**src/rtl/cam_pkg.sv**
```systemverilog
// Shared camera-pipeline constants: frame geometry defaults,
// RGB565 field positions, direction codes and tracker states.
package cam_pkg;

   localparam int H_RES_DEF = 320;
   localparam int V_RES_DEF = 240;

   localparam int R_HI = 15;
   localparam int R_LO = 11;
   localparam int G_HI = 10;
   localparam int G_LO = 5;
   localparam int B_HI = 4;
   localparam int B_LO = 0;

   typedef enum logic [1:0] {
      DIR_NONE   = 2'b00,
      DIR_LEFT   = 2'b01,
      DIR_CENTER = 2'b10,
      DIR_RIGHT  = 2'b11
   } dir_e;

   typedef enum logic [1:0] {
      ST_SYNC  = 2'd0,
      ST_ACCUM = 2'd1,
      ST_LATCH = 2'd2
   } trk_state_e;

endpackage

```
**src/rtl/color_sector_tracker_match.sv**
```systemverilog
// rgb565_color_match: combinational target-colour threshold test
// on one RGB565 pixel.
module rgb565_color_match
   import cam_pkg::*;
#(
   parameter logic [4:0] R_MIN = 5'd20,
   parameter logic [5:0] G_MAX = 6'd24,
   parameter logic [4:0] B_MAX = 5'd12
) (
   input  logic [15:0] pixel,
   output logic        match
);

   always_comb begin
      match = (pixel[R_HI:R_LO] >= R_MIN)
           && (pixel[G_HI:G_LO] <= G_MAX)
           && (pixel[B_HI:B_LO] <= B_MAX);
   end

endmodule

```
**src/rtl/color_sector_tracker.sv**
```systemverilog
// color_sector_tracker: counts target-colour pixels in three vertical
// sectors per frame and publishes counts plus a steering direction.
module color_sector_tracker
   import cam_pkg::*;
#(
   parameter int         H_RES     = H_RES_DEF,
   parameter int         V_RES     = V_RES_DEF,
   parameter int         CNT_W     = 17,
   parameter logic [4:0] R_MIN     = 5'd20,
   parameter logic [5:0] G_MAX     = 6'd24,
   parameter logic [4:0] B_MAX     = 5'd12,
   parameter int         MIN_COUNT = 64
) (
   input  logic             clk,
   input  logic             rst,
   input  logic             new_pixel,
   input  logic [15:0]      pixel,
   input  logic             end_line,
   input  logic             end_frame,
   input  logic             track_en,
   output logic [CNT_W-1:0] cnt_left,
   output logic [CNT_W-1:0] cnt_center,
   output logic [CNT_W-1:0] cnt_right,
   output logic [1:0]       direction,
   output logic             result_valid,
   output logic             frame_ok
);

   localparam int XW = $clog2(H_RES + 1);
   localparam int YW = $clog2(V_RES + 1) + 1;
   localparam logic [CNT_W-1:0] CNT_MAX = '1;
   localparam logic [CNT_W-1:0] CNT_MIN = CNT_W'(MIN_COUNT);
   localparam logic [XW-1:0] X_END = XW'(H_RES);
   localparam logic [XW-1:0] X_S1  = XW'(H_RES / 3);
   localparam logic [XW-1:0] X_S2  = XW'((2 * H_RES) / 3);
   localparam logic [YW-1:0] Y_OK  = YW'(V_RES);

   logic pix_match;
   logic d_new, d_el, d_ef, d_match;

   rgb565_color_match #(
      .R_MIN (R_MIN),
      .G_MAX (G_MAX),
      .B_MAX (B_MAX)
   ) u_match (
      .pixel (pixel),
      .match (pix_match)
   );

   always_ff @(posedge clk) begin
      if (rst) begin
         d_new   <= 1'b0;
         d_el    <= 1'b0;
         d_ef    <= 1'b0;
         d_match <= 1'b0;
      end else begin
         d_new   <= new_pixel;
         d_el    <= end_line;
         d_ef    <= end_frame;
         d_match <= pix_match;
      end
   end

   trk_state_e state, state_n;
   logic load, clr;

   always_ff @(posedge clk) begin
      if (rst) state <= ST_SYNC;
      else     state <= state_n;
   end

   always_comb begin
      state_n = state;
      load    = 1'b0;
      clr     = 1'b0;
      unique case (state)
         ST_SYNC: begin
            if (d_ef) state_n = ST_ACCUM;
         end
         ST_ACCUM, ST_LATCH: begin
            state_n = ST_ACCUM;
            if (d_ef) begin
               clr = 1'b1;
               if (track_en) begin
                  load    = 1'b1;
                  state_n = ST_LATCH;
               end
            end
         end
         default: state_n = ST_SYNC;
      endcase
   end

   logic [XW-1:0]    x;
   logic [YW-1:0]    y, y_nx;
   logic [CNT_W-1:0] acc_l, acc_c, acc_r;
   logic [CNT_W-1:0] nl, nc, nr, mx;
   logic             hit, hit_l, hit_c, hit_r;
   dir_e             dsel, dir_n;

   function automatic logic [CNT_W-1:0] bump(
      input logic [CNT_W-1:0] v,
      input logic             en
   );
      return (en && v != CNT_MAX) ? v + CNT_W'(1) : v;
   endfunction

   // The closing frame's counts include a pixel arriving with end_frame.
   always_comb begin
      hit   = d_new && d_match && (state != ST_SYNC);
      hit_l = hit && (x < X_S1);
      hit_c = hit && (x >= X_S1) && (x < X_S2);
      hit_r = hit && (x >= X_S2) && (x < X_END);
      nl    = bump(acc_l, hit_l);
      nc    = bump(acc_c, hit_c);
      nr    = bump(acc_r, hit_r);
      y_nx  = (d_el && y != '1) ? y + YW'(1) : y;
   end

   always_comb begin
      mx   = nr;
      dsel = DIR_RIGHT;
      if (nc >= nl && nc >= nr) begin
         mx   = nc;
         dsel = DIR_CENTER;
      end else if (nl >= nr) begin
         mx   = nl;
         dsel = DIR_LEFT;
      end
      dir_n = (mx < CNT_MIN) ? DIR_NONE : dsel;
   end

   always_ff @(posedge clk) begin
      if (rst) begin
         x            <= '0;
         y            <= '0;
         acc_l        <= '0;
         acc_c        <= '0;
         acc_r        <= '0;
         cnt_left     <= '0;
         cnt_center   <= '0;
         cnt_right    <= '0;
         direction    <= DIR_NONE;
         frame_ok     <= 1'b0;
         result_valid <= 1'b0;
      end else begin
         if (d_el || d_ef)               x <= '0;
         else if (d_new && x != X_END) x <= x + XW'(1);
         y <= d_ef ? '0 : y_nx;
         if (clr) begin
            acc_l <= '0;
            acc_c <= '0;
            acc_r <= '0;
         end else begin
            acc_l <= nl;
            acc_c <= nc;
            acc_r <= nr;
         end
         result_valid <= load;
         if (load) begin
            cnt_left   <= nl;
            cnt_center <= nc;
            cnt_right  <= nr;
            direction  <= dir_n;
            frame_ok   <= (y_nx == Y_OK);
         end
      end
   end

endmodule

```
**config.mk**
```make
export PLATFORM = ihp-sg13g2
export DESIGN_NAME = color_sector_tracker
export DESIGN_NICKNAME = d
export VERILOG_FILES = /design/src/rtl/cam_pkg.sv /design/src/rtl/color_sector_tracker_match.sv /design/src/rtl/color_sector_tracker.sv
export SDC_FILE = /design/constraint.sdc
export NUM_CORES = 1
export LEC_CHECK = 0
export BUFFER_PORTS_ARGS = -buffer_cell sg13g2_buf_2
export CAP_MARGIN = 40
export CORE_ASPECT_RATIO = 0.75
export CORE_MARGIN = 22
export CORE_UTILIZATION = 45
export DETAILED_ROUTE_END_ITERATION = 7
export PLACE_DENSITY = 0.71
export SKIP_CTS_REPAIR_TIMING = 1
export SYNTH_ARGS = -nofsm -noshare
export SYNTH_HDL_FRONTEND = slang
export SYNTH_SLANG_ARGS = --single-unit
```
**constraint.sdc**
```tcl
create_clock -name clk -period 2.1 [get_ports clk]
set_input_delay 0.42 -clock clk [delete_from_list [all_inputs] [get_ports clk]]
set_output_delay 0.42 -clock clk [all_outputs]
set_load 0.01 [all_outputs]
```
# After elaboration in Yosys (flattened, before gate mapping)
# Cells that the tools add are included.
[op_classes]
order_cmp = 12
eq_ne = 9
div_mod_pow = 0
n_mux = 18
bitwise = 0
n_reduce_logical = 22
multipliers = 0
shifts = 0
add_sub_neg = 5
[ops]
columns = ["op", "n"]
rows = [
  ["$mux W17", 5],
  ["$add A17 B1 Y17 const B", 3],
  ["$ge A17 B17 Y1", 3],
  ["$ne A17 B17 Y1 const B", 3],
  ["$add A9 B1 Y9 const B", 2],
  ["$ne A9 B9 Y1 const B", 2],
  ["$lt A17 B7 Y1 const B", 1],
  ["$logic_and A1 B1 Y1", 15],
  ["$mux W2", 6],
  ["$eq A9 B8 Y1 const B", 1],
  ["$ge A9 B7 Y1 const B", 1],
  ["$ge A9 B8 Y1 const B", 1],
  ["$lt A9 B7 Y1 const B", 1],
  ["$lt A9 B8 Y1 const B", 1],
  ["$lt A9 B9 Y1 const B", 1],
  ["$mux W9", 1],
  ["$reduce_or A2 Y1", 4],
  ["$le A6 B5 Y1 const B", 1],
  ["$ge A5 B5 Y1 const B", 1],
  ["$le A5 B4 Y1 const B", 1],
  ["$mux W1", 5],
  ["$pmux W2 S2", 1],
  ["$eq A2 B1 Y1 const B", 1],
  ["$eq A2 B2 Y1 const B", 1],
  ["other kinds (4)", 4],
]
[word_totals]
latch_bits = 0
word_cells = 82
out_inout_bits = 55
reg_bits = 130
rom_bits = 0
ram_bits = 0
in_bits = 22
memories = 0

# Depth between registers and ports, before layout
# Gate-level depths: netlist of the first run.
[logic_depth]
word_depth = 11
mapped_depth = 17
ltp_nobuf = 12

# Modules after synthesis
# Synthesis of the first run repeated with hierarchy kept, for this count alone.
[unflattened]
hier_cells = 960
area_unflattened_um2 = 14616.0
[by_module_without_submodules]
columns = ["module", "instances", "cells_each", "area_per_inst_um2"]
rows = [
  ["color_sector_tracker", 1, 952, 14530.7],
  ["rgb565_color_match", 1, 8, 85.3],
]

# Worst setup path after synthesis of the first run
# OpenSTA, ideal clock, no wires.
[synth_path]
kind = "reg2reg"
from = "reg x[7]"
to = "reg direction[1]"
required_ns = 1.972
path_slack_ns = -0.041
arrival_time_ns = 2.013
period_less_slack_ns = 2.141
path_stages_with_launch = 16
path_buffers = 3
cell_sequence = "dfrbpq_1 buf_4 nand2b_2 or2_1 a221oi_1 buf_1 buf_2 nand2_1 xnor2_1 xor2_1 nand3_1 or4_1 or3_1 a22oi_1 mux2_1 o21ai_1"
[synth_between]
elab_chain_cells = 10
elab_cells_between_ends = 26
classes_between = "order compare: 9; mux: 8; reduce/logical: 9"
[synth_rtl]
columns = ["element", "line_no", "text"]
rows = [
  ["start: declaration", "color_sector_tracker.sv:94", "logic [XW-1:0] x;"],
  ["start signal: assignment", "color_sector_tracker.sv:148", "else if (d_new && x != X_END) x <= x + XW'(1);"],
  ["$ge A9 B8 Y1 / $ge A9 B7 Y1 (equally long branches)", "color_sector_tracker.sv:113, color_sector_tracker.sv:112", ""],
  ["$logic_and A1 B1 Y1, on equally long branches (2 in a row)", "color_sector_tracker.sv:113, color_sector_tracker.sv:112", ""],
  ["$logic_and A1 B1 Y1", "color_sector_tracker.sv:105", "return (en && v != CNT_MAX) ? v + CNT_W'(1) : v;"],
  ["$mux W17", "color_sector_tracker.sv:105", ""],
  ["$ge A17 B17 Y1, on equally long branches", "color_sector_tracker.sv:126, color_sector_tracker.sv:123", ""],
  ["$mux W17 / $logic_and A1 B1 Y1 (equally long branches)", "color_sector_tracker.sv:126, color_sector_tracker.sv:123", ""],
  ["$mux W17", "color_sector_tracker.sv:123", "if (nc >= nl && nc >= nr) begin"],
  ["$lt A17 B7 Y1", "color_sector_tracker.sv:130", "dir_n = (mx < CNT_MIN) ? DIR_NONE : dsel;"],
  ["$mux W2 *", "color_sector_tracker.sv:130", ""],
  ["end signal: assignment", "color_sector_tracker.sv:164", "direction <= dir_n;"],
  ["end: declaration", "color_sector_tracker.sv:24", "output logic [1:0] direction,"],
]
# Mark *: on every way between the ends. The rest lies on a longest branch, timed or not.
# A chain may end at the register's enable or synchronous reset.

# Final worst setup path of the first run
[layout_path]
from = "reg x[1]"
to = "reg direction[1]"
# The elaborated chain is that of the path after synthesis.

==> results.cfg, run 1 <==
[run_status]
outcome = complete, but fails checks
violations = max-fanout violations, negative setup slack

[layout]
diodes = 0
area_growth_pct = 35.6
ff_latch_area_sq_um = 6380
fin_area_sq_um = 20000
final_util_pct = 61.9
final_cells = 1561
multi_input_area_sq_um = 7460
nets = 1583
drive_gt1_share_pct = 12.4
final.fill_count = 1760

[worst_setup_path]
crit_path_max_fanout = 8
required_ps = 2340
critPathCaptureType = flip-flop
start_kind = flip-flop
path_class = flip-flop to flip-flop
worstPathArrival_ps = 2590

[run]
cap_violations = 0

[global_route]
grt_pass1_vias = 8593
antenna_found_initial = 0
grt_pass1_wl_um = 55100
grt_max_degree = 17
grtUsageTotal_pct = 9.39
grt_overflow_total = 0

[timing]
finalClockSkew_ps = 7.28
setup_viol = 2
drv_fanout = 1
rsz0062_at_grt = yes
fin_crit_ps = 2350
fmax_mhz = 425
fin_ws_ps = -255
period_share_pct = 112
maxSlewHeadroom_pct = 89.2
worstMarginPinSlew_ps = 272
hold_viol = 0
drv_slew = 0

[pwr]
switching_share_pct = 15.4
p_sw_mw = 1.03
power_density_nw_per_um2 = 335
ir_worst_vdd_v = 0.00488
p_int_mw = 5.67
finalPower_mw = 6.70
p_seq_share_pct = 50.4
leakage_nw = 878
p_comb_share_pct = 2.0
p_clk_share_pct = 47.6

[floorplan]
rows = 41
tap-cell-count = 0
die_h_um = 201
fp.dieW_um = 253
start_util_pct = 45.6
core_sq_um = 32400
die_area_sq_um = 50800
io-pin-count = 77

[yosys]
synth_cell_types = 36
ys_warn_count = 1
synth.most_common_cell = nor2_1
syn_avg_cell_area_sq_um = 14.5
syn_inst = 1019
synth_top_cell_area_share_pct = 43.2
ys_ff_latch = 130
syn-cell-area_sq_um = 14800
yosys-top-cells-count = 188 x nor2_1, 130 x dfrbpq_1, 70 x nand2_1, 64 x a21oi_1, 53 x buf_1
yosys.area.top_type = dfrbpq_1
yosys-top-cells-area = dfrbpq_1 43%, nor2_1 9.2%, xnor2_1 4.3%
ys.flop_type = dfrbpq_1
ys_seq_area_share_pct = 43.2

[drt]
vias = 8605
drt_iter0_drc = 454
firstDrtPassIters = 4
ant_nets = 0
routed_wl_um = 35600
drc_errors = 0
vias_per_cell = 5.51
wl_per_cell_um = 22.8

[placed_design]
globalplace.congestion = 0.500
numPortBuffers = 74
hpwl_um = 28600
place_area_sq_um = 18400
dpl.cell_count = 1498

[cts]
clkTransAtPathRegs_ps = 20
cts.sinks = 130
h-tree-depth = 5
cts_inserted_buffers = 49
cts_max_path_buffers = 3
clk_latency_ps = 370
cts_tree = done
cts-root-buf = buf_8

[hold_path]
hold_path_class = input port to flip-flop
==> state kept, by name (all words and copies together), names as in the netlist, 2 cells and up <==
signal	flops
cnt_right	17
state	2
acc_l	17
y	9
cnt_center	17
x	9
acc_r	17
cnt_left	17
acc_c	17
direction	2
==> metrics by stage <==
step	TNS [ps]	hold WS, ps	setup slack (ps)
floorplan	0	283	5.22
global placement	-433	287	-221
detailed placement	-479	293	-246
CTS	-561	180	-290
global route	-760	171	-380
finish	-505	202	-255
==> final timing paths <==
kind	start	end	slack, ps	cells after the start
max	x[1]$_SDFFE_PP0P_	direction[1]$_SDFFE_PP0P_	-250	16
min	end_frame	d_ef$_SDFF_PP0_	200	2
max reg2reg	x[1]$_SDFFE_PP0P_	direction[1]$_SDFFE_PP0P_	-250	16
min reg2reg	cnt_right[1]$_SDFFE_PP0P_	cnt_right[1]$_SDFFE_PP0P_	300	2
==> final cells by class <==
type	instances	area share, %
Clock buffer	49	7.51
Clock inverter	2	0.0544
Inverter	39	1.06
Multi-Input combinational cell	766	37.2
Sequential cell	130	31.9
Tie cell	130	4.71
Timing Repair Buffer	445	17.5
==> critical path, stage by stage (launching register included) <==
cell      delay [ps]
dfrbpq_2         190
o21ai_1          130
a21o_1           180
a22oi_1          100
buf_8            120
buf_4             90
buf_1             80
o21ai_1          120
nand2_1          200
xnor2_1          130
and3_1           140
a221oi_1          80
buf_2            120
or3_1            140
a22oi_1          130
mux2_1           200
o21ai_1           80
==> per-layer routing <==
metal | vias to the layer above | GRT usage [%] | wire length (um)
Metal1 | 4559 | - | -
Metal2 | 3793 | 23.0 | 18200
Metal4 | 4 | 0.0177 | 1180
Metal3 | 249 | 15.5 | 16200
Metal5 | - | 0 | 14
==> cells in the final DEF (no fill, tap or decap), types with 13 or more instances in the layout <==
master      n
buf_1     325
nor2_1    187
tiehi     130
dfrbpq_1  123
buf_2     112
nand2_1    67
a21oi_1    64
nand3_1    48
o21ai_1    45
xnor2_1    44
inv_1      41
nand4_1    37
nor3_1     36
buf_8      35
and2_1     30
nor2b_1    23
a22oi_1    23
xor2_1     21
nor4_1     20
a221oi_1   17
nand2b_1   16
buf_16     16
or2_1      14
and3_1     13
==> power groups by stage <==
stage                     sequential (mW)  clock, mW  combinational, mW
final                                3.38       3.19              0.133
after global routing                 3.38       3.35              0.152
after CTS                            3.38       3.23              0.129
after detailed placement             3.41          0              0.128
after global placement               3.41          0              0.126
after floorplan                      3.41          0             0.0788
==> cell families (layout without fill, tap and decap cells) <==
| logic type | count (synthesis) | after routing | synth area share (%) |
|---|---|---|---|
| buf+inv | 122 | 535 | 6.62 |
| mux | 5 | 5 | 0.615 |
| compound gates | 161 | 161 | 11.1 |
| simple gates | 535 | 535 | 32.1 |
| flops | 130 | 130 | 43.2 |
| other cells | 1 | 130 | 0.0492 |
| xor+xnor | 65 | 65 | 6.39 |
Power figures use the tool's default switching activity.
==> run 2: changes to the inputs <==
--- a/config.mk
+++ b/config.mk
@@ -7,7 +7,7 @@
 export LEC_CHECK = 0
 export BUFFER_PORTS_ARGS = -buffer_cell sg13g2_buf_2
 export CAP_MARGIN = 40
-export CORE_ASPECT_RATIO = 0.75
+export CORE_ASPECT_RATIO = 1.2
 export CORE_MARGIN = 22
 export CORE_UTILIZATION = 45
 export DETAILED_ROUTE_END_ITERATION = 7
==> results.cfg, run 2 (synthesis results as in run 1) <==
[run_status]
outcome = complete, but fails checks
violations = max-fanout violations, negative setup slack

[global_route]
antenna_found_initial = 1
grt_max_degree = 17
grtUsageTotal_pct = 9.13
grt_overflow_total = 0
grt_pass1_vias = 8356
grt_pass1_wl_um = 53700

[placed_design]
place_area_sq_um = 18300
hpwl_um = 27700
numPortBuffers = 74
globalplace.congestion = 0.523

[layout]
mostFrequentLayoutCells = 331 x buf_1, 186 x nor2_1, 130 x tiehi, 123 x dfrbpq_1, 110 x buf_2
drive_gt1_share_pct = 13.6
final.fill_count = 1757
diodes = 0
final_util_pct = 62.4
nets = 1591
layout_commonest_cell = buf_1
fin_area_sq_um = 20300
area_growth_pct = 37.3

[hold_path]
min_to = d_new$_SDFF_PP0_
hold_start = new_pixel
hold_path_class = input port to flip-flop
hold_depth = 2

[timing]
fin_ws_ps = -275
fmax_mhz = 421
hold_viol = 0
worstMarginPinSlew_ps = 273
setup_viol = 2
drv_slew = 0
finalClockSkew_ps = 22.0
hold_ws_ps = 214
period_share_pct = 113
drv_fanout = 1
maxSlewHeadroom_pct = 89.1
fin_crit_ps = 2370
rsz0062_at_grt = yes

[floorplan]
core_sq_um = 32500
fp.dieW_um = 209
start_util_pct = 45.5
tap-cell-count = 0
rows = 52
die_area_sq_um = 50700
die_h_um = 242
io-pin-count = 77

[drt]
drt_iter0_drc = 511
vias_per_cell = 5.58
drc_errors = 0
ant_nets = 0
drt-metal2-wl_um = 19000
firstDrtPassIters = 5
wl_metal3_um = 13300
metal4_length_um = 2360
vias = 8755
routed_wl_um = 34700
wl_per_cell_um = 22.1

[worst_setup_path]
path_class = flip-flop to flip-flop
crit_path_max_fanout = 8
required_ps = 2330
r2r_slack_ps = -270
r2r-end = direction[1]$_SDFFE_PP0P_
start_kind = flip-flop
critPathCaptureType = flip-flop
worstPathArrival_ps = 2610
ff2ff_path_depth = 15
r2r_start = x[1]$_SDFFE_PP0P_

[pwr]
p_int_mw = 5.67
power_density_nw_per_um2 = 331
p_sw_mw = 1.02
ir_worst_vdd_v = 0.0198
p_seq_share_pct = 50.5
leakage_nw = 872
switching_share_pct = 15.3
finalPower_mw = 6.70
p_clk_share_pct = 47.5
p_comb_share_pct = 2.0

[cts]
cts_max_path_buffers = 3
cts-root-buf = buf_8
cts_inserted_buffers = 49
h-tree-depth = 5
clk_latency_ps = 380
clkTransAtPathRegs_ps = 20
cts_tree = done
cts.sinks = 130

[run]
cap_violations = 0
run 2: cell types whose count changed in the layout (fill, tap and decap cells not counted), sizes merged:
cell	change
buf	+8
run 2: worst max-delay path, stage by stage (launching register included):
cell and delay [ps]:
dfrbpq_2 190, o21ai_1 130, a21o_1 180, a22oi_1 110
buf_8 120, buf_8 80, nor4_2 170, xnor2_1 170
buf_1 110, xor2_1 110, nand3_1 90, or4_1 170
or3_1 150, a22oi_1 150, mux2_1 220, o21ai_1 90
run 2: cell type report:
cell class,instances,area (sq um),share of cell area (%)
tie,130,943,4.66
multi-input combinational,766,7530,37.2
timing repair buffer,453,3670,18.1
sequential,130,6380,31.5
clock buffer,49,1500,7.43
clock inverter,2,10.9,0.0537
inverter,39,214,1.06
run 2: power groups by stage:
stage | clock (mW) | sequential (mW) | combinational, mW
floorplan | 0 | 3.41 | 0.0788
global placement | 0 | 3.41 | 0.125
detailed placement | 0 | 3.41 | 0.127
CTS | 3.21 | 3.38 | 0.128
global route | 3.35 | 3.38 | 0.152
finish | 3.18 | 3.38 | 0.134
run 2: how the worst max path moves through the flow:
stage,from,endpoint,slack (ps),cells after the start
6_report,x[1]$_SDFFE_PP0P_,direction[1]$_SDFFE_PP0P_,-270,15
5_1_grt,x[1]$_SDFFE_PP0P_,direction[1]$_SDFFE_PP0P_,-420,15
4_1_cts,x[6]$_SDFFE_PP0P_,direction[0]$_SDFFE_PP0P_,-340,13
3_5_place_dp,x[6]$_SDFFE_PP0P_,direction[0]$_SDFFE_PP0P_,-330,13
3_3_place_gp,x[6]$_SDFFE_PP0P_,direction[0]$_SDFFE_PP0P_,-280,13
2_1_floorplan,x[7]$_SDFFE_PP0P_,direction[1]$_SDFFE_PP0P_,5,15
run 2: per-stage QoR:
stage | TNS [ps] | std cells | setup WS [ps]
3_5_place_dp | -620 | 1483 | -327
5_1_grt | -818 | 1569 | -416
2_1_floorplan | 0 | 1148 | 5.22
3_3_place_gp | -519 | 1483 | -276
4_1_cts | -664 | 1534 | -345
6_report | -517 | 1569 | -275
run 2: metal layers:
metal   share of wire (%)  track usage, %  up-vias
Metal1                  -               -     4567
Metal5              0.055               0        -
Metal4                6.8           0.231        2
Metal2                 55            25.6     3866
Metal3                 38            12.4      320
